==> config.mk <==
export PLATFORM = asap7
export DESIGN_NAME = uart_tx_slave
export DESIGN_NICKNAME = d
export VERILOG_FILES = /design/src/rtl/uart_tx_slave.sv
export SDC_FILE = /design/constraint.sdc
export NUM_CORES = 1
export LEC_CHECK = 0
export BUFFER_PORTS_ARGS = -buffer_cell BUFx2_ASAP7_75t_R
export CAP_MARGIN = 20
export CORE_ASPECT_RATIO = 1.25
export CORE_MARGIN = 1.2
export CORE_UTILIZATION = 59
export CORNER = WC
export DETAILED_ROUTE_END_ITERATION = 6
export PLACE_DENSITY = 0.82
export REMOVE_ABC_BUFFERS = 1
export SLEW_MARGIN = 20
export SYNTH_ARGS = -nofsm -noshare
export SYNTH_HDL_FRONTEND = slang
export SYNTH_SLANG_ARGS = --single-unit
==> constraint.sdc <==
# times in ps, capacitances in fF
create_clock -name clk -period 895 [get_ports clk]
set_input_delay 89.5 -clock clk [delete_from_list [all_inputs] [get_ports clk]]
set_output_delay 89.5 -clock clk [all_outputs]
set_load 0.5 [all_outputs]
==> src/rtl/uart_tx_slave.sv <==
// -----------------------------------------------------------------------------
// uart_tx_slave
// Memory-mapped UART transmitter sitting behind the slave bus mux. Firmware
// pushes bytes into a TX FIFO; a shifter serializes them onto tx_o as 8N1
// frames (8E1/8O1 when parity is built in) at a programmable baud divisor.
//
// Build option:
//   UART_TX_PARITY_EN  - when defined, a parity bit is sent between the last
//                        data bit and the stop bit. CTRL bit1 selects odd
//                        parity, and STATUS bit8 reads 1.
//
// Register map (cmd.address[1:0]; upper address bits are ignored):
//   0 DATA   W: push write_data[7:0] when mask_byte[0]. Reads 0.
//   1 STATUS R: {bit8 parity_built, [7:4] level (sat 15), 3 overflow,
//               2 busy, 1 empty, 0 full}
//   2 DIV    R/W: clk cycles per bit; write needs mask_byte[1:0]=2'b11,
//               values below 2 are clamped to 2.
//   3 CTRL   W: bit0=1 flushes FIFO and clears overflow (mask_byte[0]).
//               bit1 odd-parity select when parity is built in.
//
// Bus handshake: there is no valid/ready pair. A write is accepted on every
// rising clk edge where cmd.mem_write=1 (no wait states); a read is answered
// combinationally in the same cycle as cmd.mem_read, result is 0 otherwise.
//
// Ports:
//   clk         system clock
//   rst         asynchronous reset, active-high
//   cmd         bus command (address, mem_read, mem_write, mask_byte,
//               write_data)
//   result      read data
//   tx_o        serial line, idle high
//   irq_o       high when FIFO empty and shifter idle
//   busy_o      shifter active or FIFO non-empty
//   o_dbg_state current shifter FSM state (debug observation)
// -----------------------------------------------------------------------------

package MemoryBus;
   typedef struct packed {
      logic [29:0] address;
      logic        mem_read;
      logic        mem_write;
      logic [3:0]  mask_byte;
      logic [31:0] write_data;
   } Cmd;

   typedef struct packed {
      logic [31:0] read_data;
   } Result;
endpackage

module uart_tx_slave #(
   parameter int FIFO_DEPTH  = 8,
   parameter int DIV_WIDTH   = 16,
   parameter int DEFAULT_DIV = 434
) (
   input  logic             clk,
   input  logic             rst,
   input  MemoryBus::Cmd    cmd,
   output MemoryBus::Result result,
   output logic             tx_o,
   output logic             irq_o,
   output logic             busy_o,
   output logic [2:0]       o_dbg_state
);

   localparam int AW = $clog2(FIFO_DEPTH);

   localparam logic [AW:0]          PTR_ONE = (AW+1)'(1);
   localparam logic [DIV_WIDTH-1:0] CNT_ONE = DIV_WIDTH'(1);
   localparam logic [DIV_WIDTH-1:0] DIV_MIN = DIV_WIDTH'(2);
   localparam logic [DIV_WIDTH-1:0] DIV_RST = DIV_WIDTH'(DEFAULT_DIV);

`ifdef UART_TX_PARITY_EN
   typedef enum logic [2:0] {
      ST_IDLE   = 3'd0,
      ST_START  = 3'd1,
      ST_DATA   = 3'd2,
      ST_STOP   = 3'd3,
      ST_PARITY = 3'd4
   } state_t;
   localparam logic PARITY_BUILT = 1'b1;
`else
   typedef enum logic [2:0] {
      ST_IDLE  = 3'd0,
      ST_START = 3'd1,
      ST_DATA  = 3'd2,
      ST_STOP  = 3'd3
   } state_t;
   localparam logic PARITY_BUILT = 1'b0;
`endif

   // ---------------------------------------------------------------------
   // Bus decode
   // ---------------------------------------------------------------------
   logic [1:0]           w_addr;
   logic                 w_push_req;
   logic                 w_push;
   logic                 w_flush;
   logic                 w_ctrl_wr;
   logic                 w_div_wr;
   logic [DIV_WIDTH-1:0] w_div_wdata;
   logic                 w_unused;

   assign w_addr      = cmd.address[1:0];
   assign w_push_req  = cmd.mem_write && (w_addr == 2'd0) && cmd.mask_byte[0];
   assign w_ctrl_wr   = cmd.mem_write && (w_addr == 2'd3) && cmd.mask_byte[0];
   assign w_flush     = w_ctrl_wr && cmd.write_data[0];
   assign w_div_wr    = cmd.mem_write && (w_addr == 2'd2) && (cmd.mask_byte[1:0] == 2'b11);
   assign w_div_wdata = cmd.write_data[DIV_WIDTH-1:0];
   // Upper address/data/mask bits are intentionally not decoded.
   assign w_unused    = ^cmd;

   // ---------------------------------------------------------------------
   // TX FIFO: pointers carry one extra wrap bit so full and empty can be
   // told apart when the index bits match.
   // ---------------------------------------------------------------------
   logic [7:0]  r_mem [FIFO_DEPTH];
   logic [AW:0] r_wr_ptr;
   logic [AW:0] r_rd_ptr;
   logic [AW:0] w_level;
   logic        w_empty;
   logic        w_full;
   logic [7:0]  w_head;
   logic        w_pop;
   logic        r_overflow;

   assign w_empty = (r_wr_ptr == r_rd_ptr);
   assign w_full  = (r_wr_ptr[AW] != r_rd_ptr[AW]) &&
                    (r_wr_ptr[AW-1:0] == r_rd_ptr[AW-1:0]);
   assign w_level = r_wr_ptr - r_rd_ptr;
   assign w_head  = r_mem[r_rd_ptr[AW-1:0]];

   // A full FIFO still accepts a push when the shifter pops in the same cycle.
   assign w_push = w_push_req && (!w_full || w_pop);

   always_ff @(posedge clk or posedge rst) begin
      if (rst) begin
         r_wr_ptr <= '0;
         r_rd_ptr <= '0;
      end else if (w_flush) begin
         r_rd_ptr <= r_wr_ptr;
      end else begin
         if (w_push) r_wr_ptr <= r_wr_ptr + PTR_ONE;
         if (w_pop)  r_rd_ptr <= r_rd_ptr + PTR_ONE;
      end
   end

   always_ff @(posedge clk) begin
      if (w_push && !w_flush) r_mem[r_wr_ptr[AW-1:0]] <= cmd.write_data[7:0];
   end

   always_ff @(posedge clk or posedge rst) begin
      if (rst)                          r_overflow <= 1'b0;
      else if (w_flush)                 r_overflow <= 1'b0;
      else if (w_push_req && !w_push)   r_overflow <= 1'b1;
   end

   // ---------------------------------------------------------------------
   // Divisor register
   // ---------------------------------------------------------------------
   logic [DIV_WIDTH-1:0] r_div;

   always_ff @(posedge clk or posedge rst) begin
      if (rst)           r_div <= DIV_RST;
      else if (w_div_wr) r_div <= (w_div_wdata < DIV_MIN) ? DIV_MIN : w_div_wdata;
   end

   // ---------------------------------------------------------------------
   // Parity control
   // ---------------------------------------------------------------------
`ifdef UART_TX_PARITY_EN
   logic r_odd;
   logic r_par;

   always_ff @(posedge clk or posedge rst) begin
      if (rst)            r_odd <= 1'b0;
      else if (w_ctrl_wr) r_odd <= cmd.write_data[1];
   end

   // Parity is fixed when the byte leaves the FIFO, alongside the data.
   always_ff @(posedge clk or posedge rst) begin
      if (rst)        r_par <= 1'b0;
      else if (w_pop) r_par <= (^w_head) ^ r_odd;
   end
`endif

   // ---------------------------------------------------------------------
   // Shifter FSM
   // ---------------------------------------------------------------------
   state_t               r_state;
   state_t               w_state_next;
   logic [DIV_WIDTH-1:0] r_cnt;
   logic [DIV_WIDTH-1:0] w_cnt_next;
   logic [DIV_WIDTH-1:0] r_frame_div;
   logic [DIV_WIDTH-1:0] w_frame_div_next;
   logic [2:0]           r_bit_idx;
   logic [2:0]           w_bit_idx_next;
   logic [7:0]           r_shift;
   logic [7:0]           w_shift_next;
   logic                 r_tx;
   logic                 w_tx_next;
   logic                 w_bit_end;
   logic                 w_can_pop;

   assign w_bit_end = (r_cnt == (r_frame_div - CNT_ONE));
   // A flush in the same cycle wins over starting a new frame.
   assign w_can_pop = !w_empty && !w_flush;

   always_ff @(posedge clk or posedge rst) begin
      if (rst) begin
         r_state     <= ST_IDLE;
         r_cnt       <= '0;
         r_frame_div <= DIV_RST;
         r_bit_idx   <= '0;
         r_shift     <= '0;
         r_tx        <= 1'b1;
      end else begin
         r_state     <= w_state_next;
         r_cnt       <= w_cnt_next;
         r_frame_div <= w_frame_div_next;
         r_bit_idx   <= w_bit_idx_next;
         r_shift     <= w_shift_next;
         r_tx        <= w_tx_next;
      end
   end

   always_comb begin
      w_state_next     = r_state;
      w_cnt_next       = r_cnt;
      w_frame_div_next = r_frame_div;
      w_bit_idx_next   = r_bit_idx;
      w_shift_next     = r_shift;
      w_pop            = 1'b0;
      w_tx_next        = 1'b1;

      unique case (r_state)
         ST_IDLE: begin
            if (w_can_pop) begin
               w_pop            = 1'b1;
               w_shift_next     = w_head;
               w_frame_div_next = r_div;
               w_cnt_next       = '0;
               w_state_next     = ST_START;
            end
         end
         ST_START: begin
            if (w_bit_end) begin
               w_cnt_next     = '0;
               w_bit_idx_next = 3'd0;
               w_state_next   = ST_DATA;
            end else begin
               w_cnt_next = r_cnt + CNT_ONE;
            end
         end
         ST_DATA: begin
            if (w_bit_end) begin
               w_cnt_next = '0;
               if (r_bit_idx == 3'd7) begin
`ifdef UART_TX_PARITY_EN
                  w_state_next = ST_PARITY;
`else
                  w_state_next = ST_STOP;
`endif
               end else begin
                  w_bit_idx_next = r_bit_idx + 3'd1;
                  w_shift_next   = {1'b0, r_shift[7:1]};
               end
            end else begin
               w_cnt_next = r_cnt + CNT_ONE;
            end
         end
`ifdef UART_TX_PARITY_EN
         ST_PARITY: begin
            if (w_bit_end) begin
               w_cnt_next   = '0;
               w_state_next = ST_STOP;
            end else begin
               w_cnt_next = r_cnt + CNT_ONE;
            end
         end
`endif
         ST_STOP: begin
            if (w_bit_end) begin
               w_cnt_next = '0;
               // Back-to-back frames: next start bit follows the stop bit
               // with no idle gap.
               if (w_can_pop) begin
                  w_pop            = 1'b1;
                  w_shift_next     = w_head;
                  w_frame_div_next = r_div;
                  w_state_next     = ST_START;
               end else begin
                  w_state_next = ST_IDLE;
               end
            end else begin
               w_cnt_next = r_cnt + CNT_ONE;
            end
         end
         default: begin
            w_state_next = ST_IDLE;
         end
      endcase

      // Line level is registered from the next state so tx_o is glitch-free.
      unique case (w_state_next)
         ST_START:  w_tx_next = 1'b0;
         ST_DATA:   w_tx_next = w_shift_next[0];
`ifdef UART_TX_PARITY_EN
         ST_PARITY: w_tx_next = r_par;
`endif
         default:   w_tx_next = 1'b1;
      endcase
   end

   // ---------------------------------------------------------------------
   // Derived outputs and read path
   // ---------------------------------------------------------------------
   logic [31:0] w_level_ext;
   logic [3:0]  w_level_sat;
   logic [31:0] w_status;
   logic [31:0] w_ctrl_rd;

   assign w_level_ext = 32'(w_level);
   assign w_level_sat = (w_level_ext > 32'd15) ? 4'hF : w_level_ext[3:0];

   assign busy_o      = (r_state != ST_IDLE) || !w_empty;
   assign irq_o       = !busy_o;
   assign tx_o        = r_tx;
   assign o_dbg_state = r_state;

   assign w_status = {23'd0, PARITY_BUILT, w_level_sat, r_overflow, busy_o,
                      w_empty, w_full};

`ifdef UART_TX_PARITY_EN
   assign w_ctrl_rd = {30'd0, r_odd, 1'b0};
`else
   assign w_ctrl_rd = 32'd0;
`endif

   always_comb begin
      result = '0;
      if (cmd.mem_read) begin
         unique case (w_addr)
            2'd1:    result.read_data = w_status;
            2'd2:    result.read_data = 32'(r_div);
            2'd3:    result.read_data = w_ctrl_rd;
            default: result.read_data = 32'd0;
         endcase
      end
   end

endmodule

==> impl_results.md, run 1 <==
* Outcome: completed
* Main area contributors after synthesis: DFFASRHQNx1, DFFHQNx1, AO21x1
* Hold Vio Cnt, Final at 0
* Yosys cell types at 49
* Average wire per standard cell at around 2.2 µm
* First-pass GRT wire length at between 3 and 4 mm
* # rows at 58
* Slew of the pin with the lowest slew margin at ~220 ps
* Req. time, crit path at slightly above 1000 ps
* Vias in the first global route at between 7000 and 8000
* Layout area overhead at 10.7%
* Post-synth top area share at between 20% and 30%
* Tmin final at roughly 780 ps
* GRT Util Overall at a little over a tenth
* Fraction of registers with async set or reset after synthesis at between 50% and 60%
* Post-Syn Area at ~120 µm²
* CP peak stage delay at about 120 ps
* WS Path Type: reg -> reg
* CTS Root Cell: BUFx4
* Setup Skew at about 11 ps
* Setup violators final at 0
* CP max-delay cell: DFFASRHQNx1
* DR iter-0 viols at roughly 230
* # diodes at 0
* Seq cells post-synth at about 140
* Final std cell area, no fill at approximately 130 µm²
* Placed Area at about 120 µm²
* Pleak at ~1500 nW
* Final cell count without fillers at between 1000 and 1500
* Pin count of the biggest net entering global routing at 65
* Post-CTS setup buffers at 0
* Top cells by count, synth: INVx1, AO21x1, DFFASRHQNx1, NAND2x1
* Crit Path Max Fanout at 12
* Share of layout cells above drive strength 1 at 26.7%
* Peak VDD IR at ~1600 µV
* Most frequent cell after synthesis: INVx1
* Synth Warn # at 1
* Dominant synthesized flop cell: DFFASRHQNx1
* Setup_tns at 0 ps
* WP buf/inv at 1
* Die Span Y at 18.3 µm
* Die area at between 200 and 300 µm²
* Filler cells at roughly 1000
* Skew-Pair Late Insertion Delay at ~130 ps
* Arr. time, crit path at between 800 and 900 ps
* Mapped Cells at 901
* Routed vias/inst at around 7.4
* Total wire length at approximately 2.4 mm
* CP Cell Sequence: AND4x2, AND5x1, XNOR2x2, AND5x2, AND3x2, OA31x2, BUFx2, NAND3x1, AO21x1
* Crit start category: register
* Port buffer count at 44
* I/O pins at around 110
* Power Dens Cells at 4270 nW/µm²
* Pre-Repair DR Iteration Count at 4
* Max_cap viols at 0
* Syn avg cell area at about 0.13 µm²
* Endpoint class of the critical path: register
* Final slew viol count at 0
* CTS tree: built
* Placed cell count at between 1000 and 1500
* Detailed-route DRC error count at 0
* H-tree depth at 4
* Fin nets at around 1100
* Clock sinks at around 140
* Final HPWL from detailed placement at between 1.5 and 2 mm
* Hold WC Path Type: in -> reg
* Width of the die at about 15 µm
* Starting Density at between 50% and 60%
* Total core area at roughly 200 µm²
* Max clock buf depth at 2
* Gp weighted congestion at ~0.6
* Tcrit/Tclk final at 87.3%
* RSZ-0062 raised after global routing: false
* Total grt overflow at 0
* Remaining antenna violation count at 0
* Fmax at approximately 1300 MHz
* Register area share after synthesis at about two fifths
* DR vias at roughly 8000
* Num CTS Buffers at 17
* Synth area leader: DFFASRHQNx1
* Worst-path clk slew at roughly 24 ps
* CP top delay family: simple AND/OR/NAND/NOR gates
* Slew HR at 29.8%
-- per-layer routing --
layer	track usage, %	wire length, µm
M3	22.2	1270
M6	0	0
M2	24.3	845
M4	2.43	224
M7	0	0
M5	2.65	64
-- worst min-delay path, stage by stage --
cell and delay, ps:
BUFx2 28, OR4x1 28, AOI21x1 13
-- final cells by class --
class | instances | area (µm²) | area share (%)
clock inverter | 12 | 3.22 | 2.46
multi-input combinational | 583 | 61.8 | 47.1
sequential | 135 | 45.6 | 34.7
tie | 88 | 3.85 | 2.93
timing repair buffer | 56 | 4.56 | 3.48
tap | 116 | 3.38 | 2.58
inverter | 102 | 4.49 | 3.42
clock buffer | 20 | 4.32 | 3.29
-- final timing paths --
path,start,to,slack [ps],cells past startpoint
setup reg to reg,r_frame_div[2],r_mem[3][1],114,9
setup / recovery,r_frame_div[2],r_mem[3][1],114,9
hold reg to reg,r_mem[3][7],r_mem[3][7],79,1
min in group asynchronous,rst,r_cnt[1],19,3
hold / removal,cmd[38],r_overflow,12,3
max in group asynchronous,rst,r_div[1],665,6
-- cells in the final DEF (no fill, tap or decap), drive strengths merged, types with 23 or more instances in the layout --
cell / n
OA21: 39
AND4: 34
AO21: 82
XNOR2: 23
DFFHQN: 64
OR3: 36
TIEHI: 71
OA211: 44
BUF: 76
AND3: 63
INV: 105
NAND2: 65
NOR2: 34
AOI21: 25
DFFASRHQN: 71
-- state kept, by name, summed over array words and instances, names as in the netlist --
register     flops
r_mem           64
r_div           16
r_bit_idx        3
r_overflow       1
r_rd_ptr         4
r_wr_ptr         4
r_cnt           16
r_shift          8
r_frame_div     16
tx_o             1
o_dbg_state      2
-- cells by family after synthesis --
logic type	share of synthesized area, %
simple gates	25.5
other cells	0.0738
flops	38.4
buf+inv	9.36
xor+xnor	4.75
fa+ha+maj	0.344
compound gates	21.6
-- stage by stage --
step	setup WS, ps	total power, mW	hold slack [ps]	utilization (%)
2_1_floorplan	-178	0.377	75.9	-
3_3_place_gp	133	0.403	78.1	62.2
3_5_place_dp	128	0.406	79.0	62.2
4_1_cts	125	0.560	8.17	66.1
5_1_grt	98.8	0.578	7.88	66.3
6_report	114	0.561	12.5	66.3
-- repair_timing --
item / CTS / global route
resized for setup: 0 / 0
endpoints found under the setup margin: 0 / 0
endpoints found under the hold margin: 21 / 0
hold buffers: 1 / 0
-- power by group --
part	internal [mW]	switching [mW]	leakage, nW	total [mW]
Combinational	0.0937	0.0947	1030	0.189
Clock	0.0882	0.0678	115	0.156
Sequential	0.191	0.0240	354	0.215
Total	0.373	0.187	1500	0.561
Power figures use the tool's default switching activity.
==> inputs of run 2 (changes only) <==
Settings changed: CORE_UTILIZATION 59 to 50, HOLD_SLACK_MARGIN set to 3.0, PLACE_DENSITY 0.82 to 0.72.
==> run 2 against run 1 <==
Net effect:
- clock skew rose by 0.72 ps
- sequential power barely moved
- utilization fell by 10 points
- critical path type unchanged
- wire length rose by 3.3%
- first-iteration DRC count fell by 11%
- hold slack got worse by 2.4 ps
- fmax fell by 1.2%
- register-to-register slack got worse by 9 ps
- largest power group unchanged
==> impl_results.md, run 2 (same netlist as run 1, synthesis figures left out) <==
* Outcome: completed
* Crit Path Max Fanout at 20 (+8)
* Fmax at 1270 MHz (-1.2%)
* Die Span Y at 19.6 µm (+7.5%)
* Placed cell count at 1094 (+1.6%)
* Pre-CTS WS at 119 ps (-9.20 ps)
* Crit start category: register
* DR iter-0 viols at 201 (-11%)
* R2R cell count at 10 (+1)
* GRT Util Overall at 9.51% (-1.1 points)
* Hold Vio Cnt, Final at 0 (unchanged)
* CP peak stage delay at 118 ps (-6 ps)
* CP Cell Sequence: AND4x2, AND5x1, XNOR2x2, AND5x2, AND3x2, BUFx2, OA31x2, BUFx2, NAND3x1, AO21x1
* Final slew viol count at 0 (unchanged)
* Switching share of power at 32.7% (-0.60 points)
* Hold Path Stages at 3 (unchanged)
* Setup Skew at 11.4 ps (+0.719 ps)
* Power, Total at 0.564 mW (+0.59%)
* Tcrit/Tclk final at 88.3% (+1.0 points)
* Core Util, Final at 56.0% (-10 points)
* Total core area at 233 µm² (+18%)
* CP top delay family: simple AND/OR/NAND/NOR gates
* WS Path Type: reg -> reg
* Max clock buf depth at 2 (unchanged)
* Gp weighted congestion at 0.592 (+0.53%)
* Average wire per standard cell at 2.21 µm (+2.0%)
* CTS tree: built
* Critical Path Source: r_frame_div[1]
* H-tree depth at 4 (unchanged)
* Total wire length at 2.48 mm (+3.3%)
* Arr. time, crit path at 907 ps (+9 ps)
* Total grt overflow at 0 (unchanged)
* CTS Root Cell: BUFx4
* Fin nets at 1059 (+0.38%)
* Max Used Layer: M5
* # diodes at 0 (unchanged)
* Max_cap viols at 0 (unchanged)
* Req. time, crit path at 1011 ps (about the same)
* Remaining antenna violation count at 0 (unchanged)
* Detailed-route DRC error count at 0 (unchanged)
* CP max-delay cell: DFFASRHQNx1
* First-pass GRT wire length at 3.89 mm (+2.1%)
* M3 WL at 1.29 mm (+2.0%)
* Starting Density at 50.8% (-9.1 points)
* Slew of the pin with the lowest slew margin at 215 ps (-9.85 ps)
* Width of the die at 16.2 µm (+7.3%)
* Hold WC Path Type: in -> reg
* M2 WL at 945 µm (+12%)
* Vias in the first global route at 7613 (+1.1%)
* Skew-Pair Late Insertion Delay at 127 ps (about the same)
* WP buf/inv at 2 (+1)
* Setup violators final at 0 (unchanged)
* Port buffer count at 44 (unchanged)
* Pre-Repair DR Iteration Count at 4 (unchanged)
* Pleak at 1500 nW (about the same)
* Hold path startpoint: cmd[39]
* Combinational group share of total power at 33.9% (about the same)
* Layout area overhead at 10.2%
* Resized cells post-CTS at 0 (unchanged)
* Die area at 317 µm² (+15%)
* Final HPWL from detailed placement at 1.76 mm (+2.4%)
* I/O pins at 108 (unchanged)
* # rows at 63 (+8.6%)
* Seq pwr share at 38.0% (-0.4 points)
* Clock share of power at 28.0% (+0.2 points)
* Cts hold-fix bufs at 0 (-1)
* Routed vias/inst at 7.45 (+0.51%)
* Largest register FFs at 64 (unchanged)
* Post-CTS setup buffers at 0 (unchanged)
* Commonest non-fill, non-tap cells in the layout: INVx1, AO21x1, DFFASRHQNx1, TIEHIx1, NAND2x1
* Tmin final at 790 ps (+9.35 ps)
* Clock sinks at 135 (unchanged)
* Num CTS Buffers at 17 (unchanged)
* Share of layout cells above drive strength 1 at 27.0% (+0.29 points)
* Final cell count without fillers at 1126 (+1.3%)
* Crit. path cell count at 10 (+1)
* Power Internal at 0.378 mW (+1.5%)
* DR vias at 8390 (+1.8%)
* M4 wire len at 181 µm (-19%)
* Worst-path clk slew at 23 ps (about the same)
* RSZ-0062 raised after global routing: false
* Final WS setup at 105 ps (-9.34 ps)
* Slew HR at 32.8% (+3.1 points)
* Reg2reg start: r_frame_div[1]
* Endpoint class of the critical path: register
* Most common cell after layout, fill and taps aside: INVx1
* Power Dens Cells at 4320 nW/µm² (+0.99%)
* Switch Pwr at 0.184 mW (-1.2%)
* Pin count of the biggest net entering global routing at 65 (unchanged)
* Critical path's most frequent cell: BUFx2
* Peak VDD IR at 1460 µV (-8.7%)
-- run 2: cell count changes in the layout (fill, tap and decap cells not counted), sizes merged --
cell	before	now
BUF	76	81
CKINVDC	9	5
INV	105	108
-- run 2: worst min-delay path, stage by stage --
cell,delay [ps]
BUFx2,27
OR4x1,27
AOI21x1,13
-- run 2: through the flow --
stage / TNS, ps / hold WS [ps] / instance area, µm²
final: 0 / 10.1 / 131
after global routing: 0 / 7.82 / 131
after CTS: 0 / 6.39 / 131
after detailed placement: 0 / 79.2 / 124
after global placement: 0 / 78.0 / 124
after floorplan: -8260 / 75.9 / 116
-- run 2: routing by layer --
metal	track usage, %	vias to the layer above
M2	21.9	4712
M6	0	0
M3	20.2	443
M4	1.70	73
M1	-	3162
M7	0	-
M5	2.37	0
-- run 2: final cells by class --
cell class / count / area, µm²
Clock buffer: 21 / 4.65
Clock inverter: 11 / 2.22
Fill cell: 1196 / 103
Inverter: 102 / 4.49
Multi-Input combinational cell: 583 / 61.8
Sequential cell: 135 / 45.6
Tap cell: 126 / 3.67
Tie cell: 88 / 3.85
Timing Repair Buffer: 60 / 4.43
-- run 2: worst paths after layout --
path                                  endpoint  slack (ps)
worst max-delay path               r_mem[3][1]         105
worst min-delay path                r_overflow          10
worst max register to register     r_mem[3][1]         105
worst min register to register     r_mem[7][7]          79
max in group asynchronous       r_frame_div[4]         649
min in group asynchronous         r_bit_idx[1]          10
-- run 2: power groups by stage --
stage                     logic (mW)  registers [mW]  clock network [mW]
after floorplan                0.149           0.228                   0
after global placement         0.188           0.218                   0
after detailed placement       0.189           0.218                   0
after CTS                      0.190           0.215               0.159
after global routing           0.201           0.217               0.163
final                          0.191           0.215               0.158
==> inputs of run 3 (changes only) <==
Settings changed: CAP_MARGIN 20 to unset, REMOVE_ABC_BUFFERS 1 to unset.
Clock period 895 ps to 880 ps, I/O delays scaled along.
==> run 3 against run 2 <==
Net effect:
- clock power shrank 3%
- worst setup slack worse by 19 ps
- sequential share of layout area grew 0.32 points
- first-iteration DRC count increased by 47%
- combinational power is essentially flat
- die area did not move
- non-clock buffer count decreased by 4
- final area fell by 0.91%
- register-to-register slack better by 4 ps
- critical path depth is 1 lower
- hold slack lost 1.8 ps
- flip-flop and latch count unchanged
- critical path type is now reg -> out
- critical endpoint is now result[7]
- largest cell class unchanged
- highest routed layer unchanged
==> impl_results.md, run 3 (same netlist as run 1, synthesis figures left out) <==
* Outcome: completed
* Clock share of power at 27.1% (-0.9 points)
* DR vias at 8277 (-1.3%)
* Final HPWL from detailed placement at 1.73 mm (-1.9%)
* Total wire length at 2.45 mm (-1.4%)
* GRT Util Overall at 9.42% (-0.096 points)
* Commonest non-fill, non-tap cells in the layout: INVx1, AO21x1, DFFASRHQNx1, TIEHIx1, NAND2x1
* Core Util, Final at 55.5% (-0.51 points)
* Detailed-route DRC error count at 0 (unchanged)
* Power Dens Cells at 4370 nW/µm² (+1.1%)
* Peak VDD IR at 1490 µV (+2.5%)
* Tcrit/Tclk final at 90.3%
* Hold Vio Cnt, Final at 0 (unchanged)
* Switch Pwr at 0.184 mW (+0.10%)
* Filler cells at 1228 (+2.7%)
* CTS Root Cell: BUFx4
* Setup Skew at 11.0 ps (-0.392 ps)
* Pin count of the biggest net entering global routing at 65 (unchanged)
* Req. time, crit path at 792 ps (-219 ps)
* Final slew viol count at 0 (unchanged)
* Slew HR at 27.7% (-5.2 points)
* Tmin final at between 700 and 800 ps
* Total grt overflow at 0 (unchanged)
* Pre-Repair DR Iteration Count at 3 (-1)
* Final cell count without fillers at 1121 (-0.44%)
* Reg2reg start: r_frame_div[1]
* Crit start category: register
* # rows at 63 (unchanged)
* I/O pins at 108 (unchanged)
* Remaining antenna violation count at 0 (unchanged)
* Average wire per standard cell at 2.18 µm (-1.0%)
* Placed cell count at 1089 (-0.46%)
* DR iter-0 viols at 295 (+47%)
* First-pass GRT wire length at 3.86 mm (-0.67%)
* Largest register FFs at 64 (unchanged)
* Setup_tns at 0 ps (unchanged)
* Hold WC Path Type: in -> async
* Setup violators final at 0 (unchanged)
* Resized cells post-CTS at 0 (unchanged)
* Arr. time, crit path at 707 ps (-200 ps)
* Endpoint class of the critical path: primary output
* Crit Path Max Fanout at 64 (+220%)
* Slew of the pin with the lowest slew margin at 232 ps (+16.6 ps)
* Skew-Pair Late Insertion Delay at 126 ps (about the same)
* Fin nets at 1055 (-0.38%)
* Seq pwr share at 38.7% (+0.7 points)
* Share of layout cells above drive strength 1 at 26.6% (-0.37 points)
* Width of the die at 16.2 µm (unchanged)
* Max_cap viols at 0 (unchanged)
* WS Path Type: reg -> out
* Switching share of power at 32.6% (-0.037 points)
* Num CTS Buffers at 17 (unchanged)
* Layout area overhead at 9.22%
* Worst-path clk slew at 24 ps (about the same)
* Routed vias/inst at 7.38 (-0.91%)
* Total core area at 233 µm² (unchanged)
* Most common cell after layout, fill and taps aside: INVx1
* Fmax at approximately 1300 MHz
* # diodes at 0 (unchanged)
* Port buffer count at 44 (unchanged)
* Max clock buf depth at 2 (unchanged)
* Combinational group share of total power at 34.3% (+0.4 points)
* Clock sinks at 135 (unchanged)
* RSZ-0062 raised after global routing: false
* Die Span Y at 19.6 µm (unchanged)
* Starting Density at 50.8% (unchanged)
* CTS tree: built
* Critical Path Source: r_rd_ptr[0]
* Die area at 317 µm² (unchanged)
* Gp weighted congestion at 0.580 (-2.0%)
* H-tree depth at 4 (unchanged)
* Pleak at 1490 nW (-0.76%)
* Vias in the first global route at 7492 (-1.6%)
* Power Internal at 0.379 mW (+0.27%)
[run 3: final cells by class]
type / count / area (µm²) / share of cell area, %
tie cells: 88 / 3.85 / 2.97
clock buffers: 20 / 4.45 / 3.43
well taps: 126 / 3.67 / 2.84
inverters: 102 / 4.49 / 3.47
flip-flops and latches: 135 / 45.6 / 35.2
multi-input cells: 583 / 61.8 / 47.7
repair buffers: 56 / 4.23 / 3.26
clock inverters: 11 / 1.43 / 1.10
[run 3: critical path, stage by stage (launching register included)]
cell and delay (ps):
DFFASRHQNx1 98, BUFx5 78, INVx1 73, NAND2x1 30
FAx1 37, INVx1 31, FAx1 45, XNOR2x2 70
AO32x1 49, BUFx2 32
[run 3: power by group through the flow]
stage	clock (mW)	combinational [mW]	sequential, mW
after floorplan	0	0.171	0.221
after global placement	0	0.191	0.222
after detailed placement	0	0.192	0.222
after CTS	0.154	0.193	0.219
after global routing	0.158	0.204	0.221
final	0.153	0.194	0.219
[run 3: routing by layer]
| layer | global-route usage, % | up-vias | wire, µm |
|---|---|---|---|
| M7 | 0 | - | 0 |
| M6 | 0 | 0 | 0 |
| M5 | 2.12 | 0 | 48 |
| M4 | 1.94 | 51 | 216 |
| M3 | 19.8 | 470 | 1260 |
| M2 | 21.8 | 4602 | 923 |
| M1 | - | 3154 | - |
[run 3: path summary, 6_finish.rpt]
check | end | slack [ps] | depth (start not counted)
hold / removal | r_bit_idx[0] | 8 | 3
setup / recovery | result[7] | 85 | 9
max in group asynchronous | r_frame_div[5] | 671 | 4
hold reg to reg | r_mem[7][7] | 79 | 1
setup reg to reg | r_mem[7][0] | 109 | 9
min in group clk | r_mem[6][7] | 12 | 2
[run 3: repair_timing]
action	4_1_cts	5_1_grt
hold buffers	1	0
setup buffers	0	0
hold endpoints to repair	21	0
[run 3: stage by stage]
| step | hold slack, ps | power (mW) | cell area, µm² | setup slack (ps) |
|---|---|---|---|---|
| after CTS | 9.65 | 0.566 | 130 | 106 |
| after global routing | 6.57 | 0.583 | 130 | 55.7 |
| final | 8.32 | 0.565 | 130 | 85.4 |
| after detailed placement | 79.1 | 0.415 | 124 | 126 |
| after global placement | 78.1 | 0.413 | 124 | 130 |
| after floorplan | 75.9 | 0.393 | 122 | 226 |
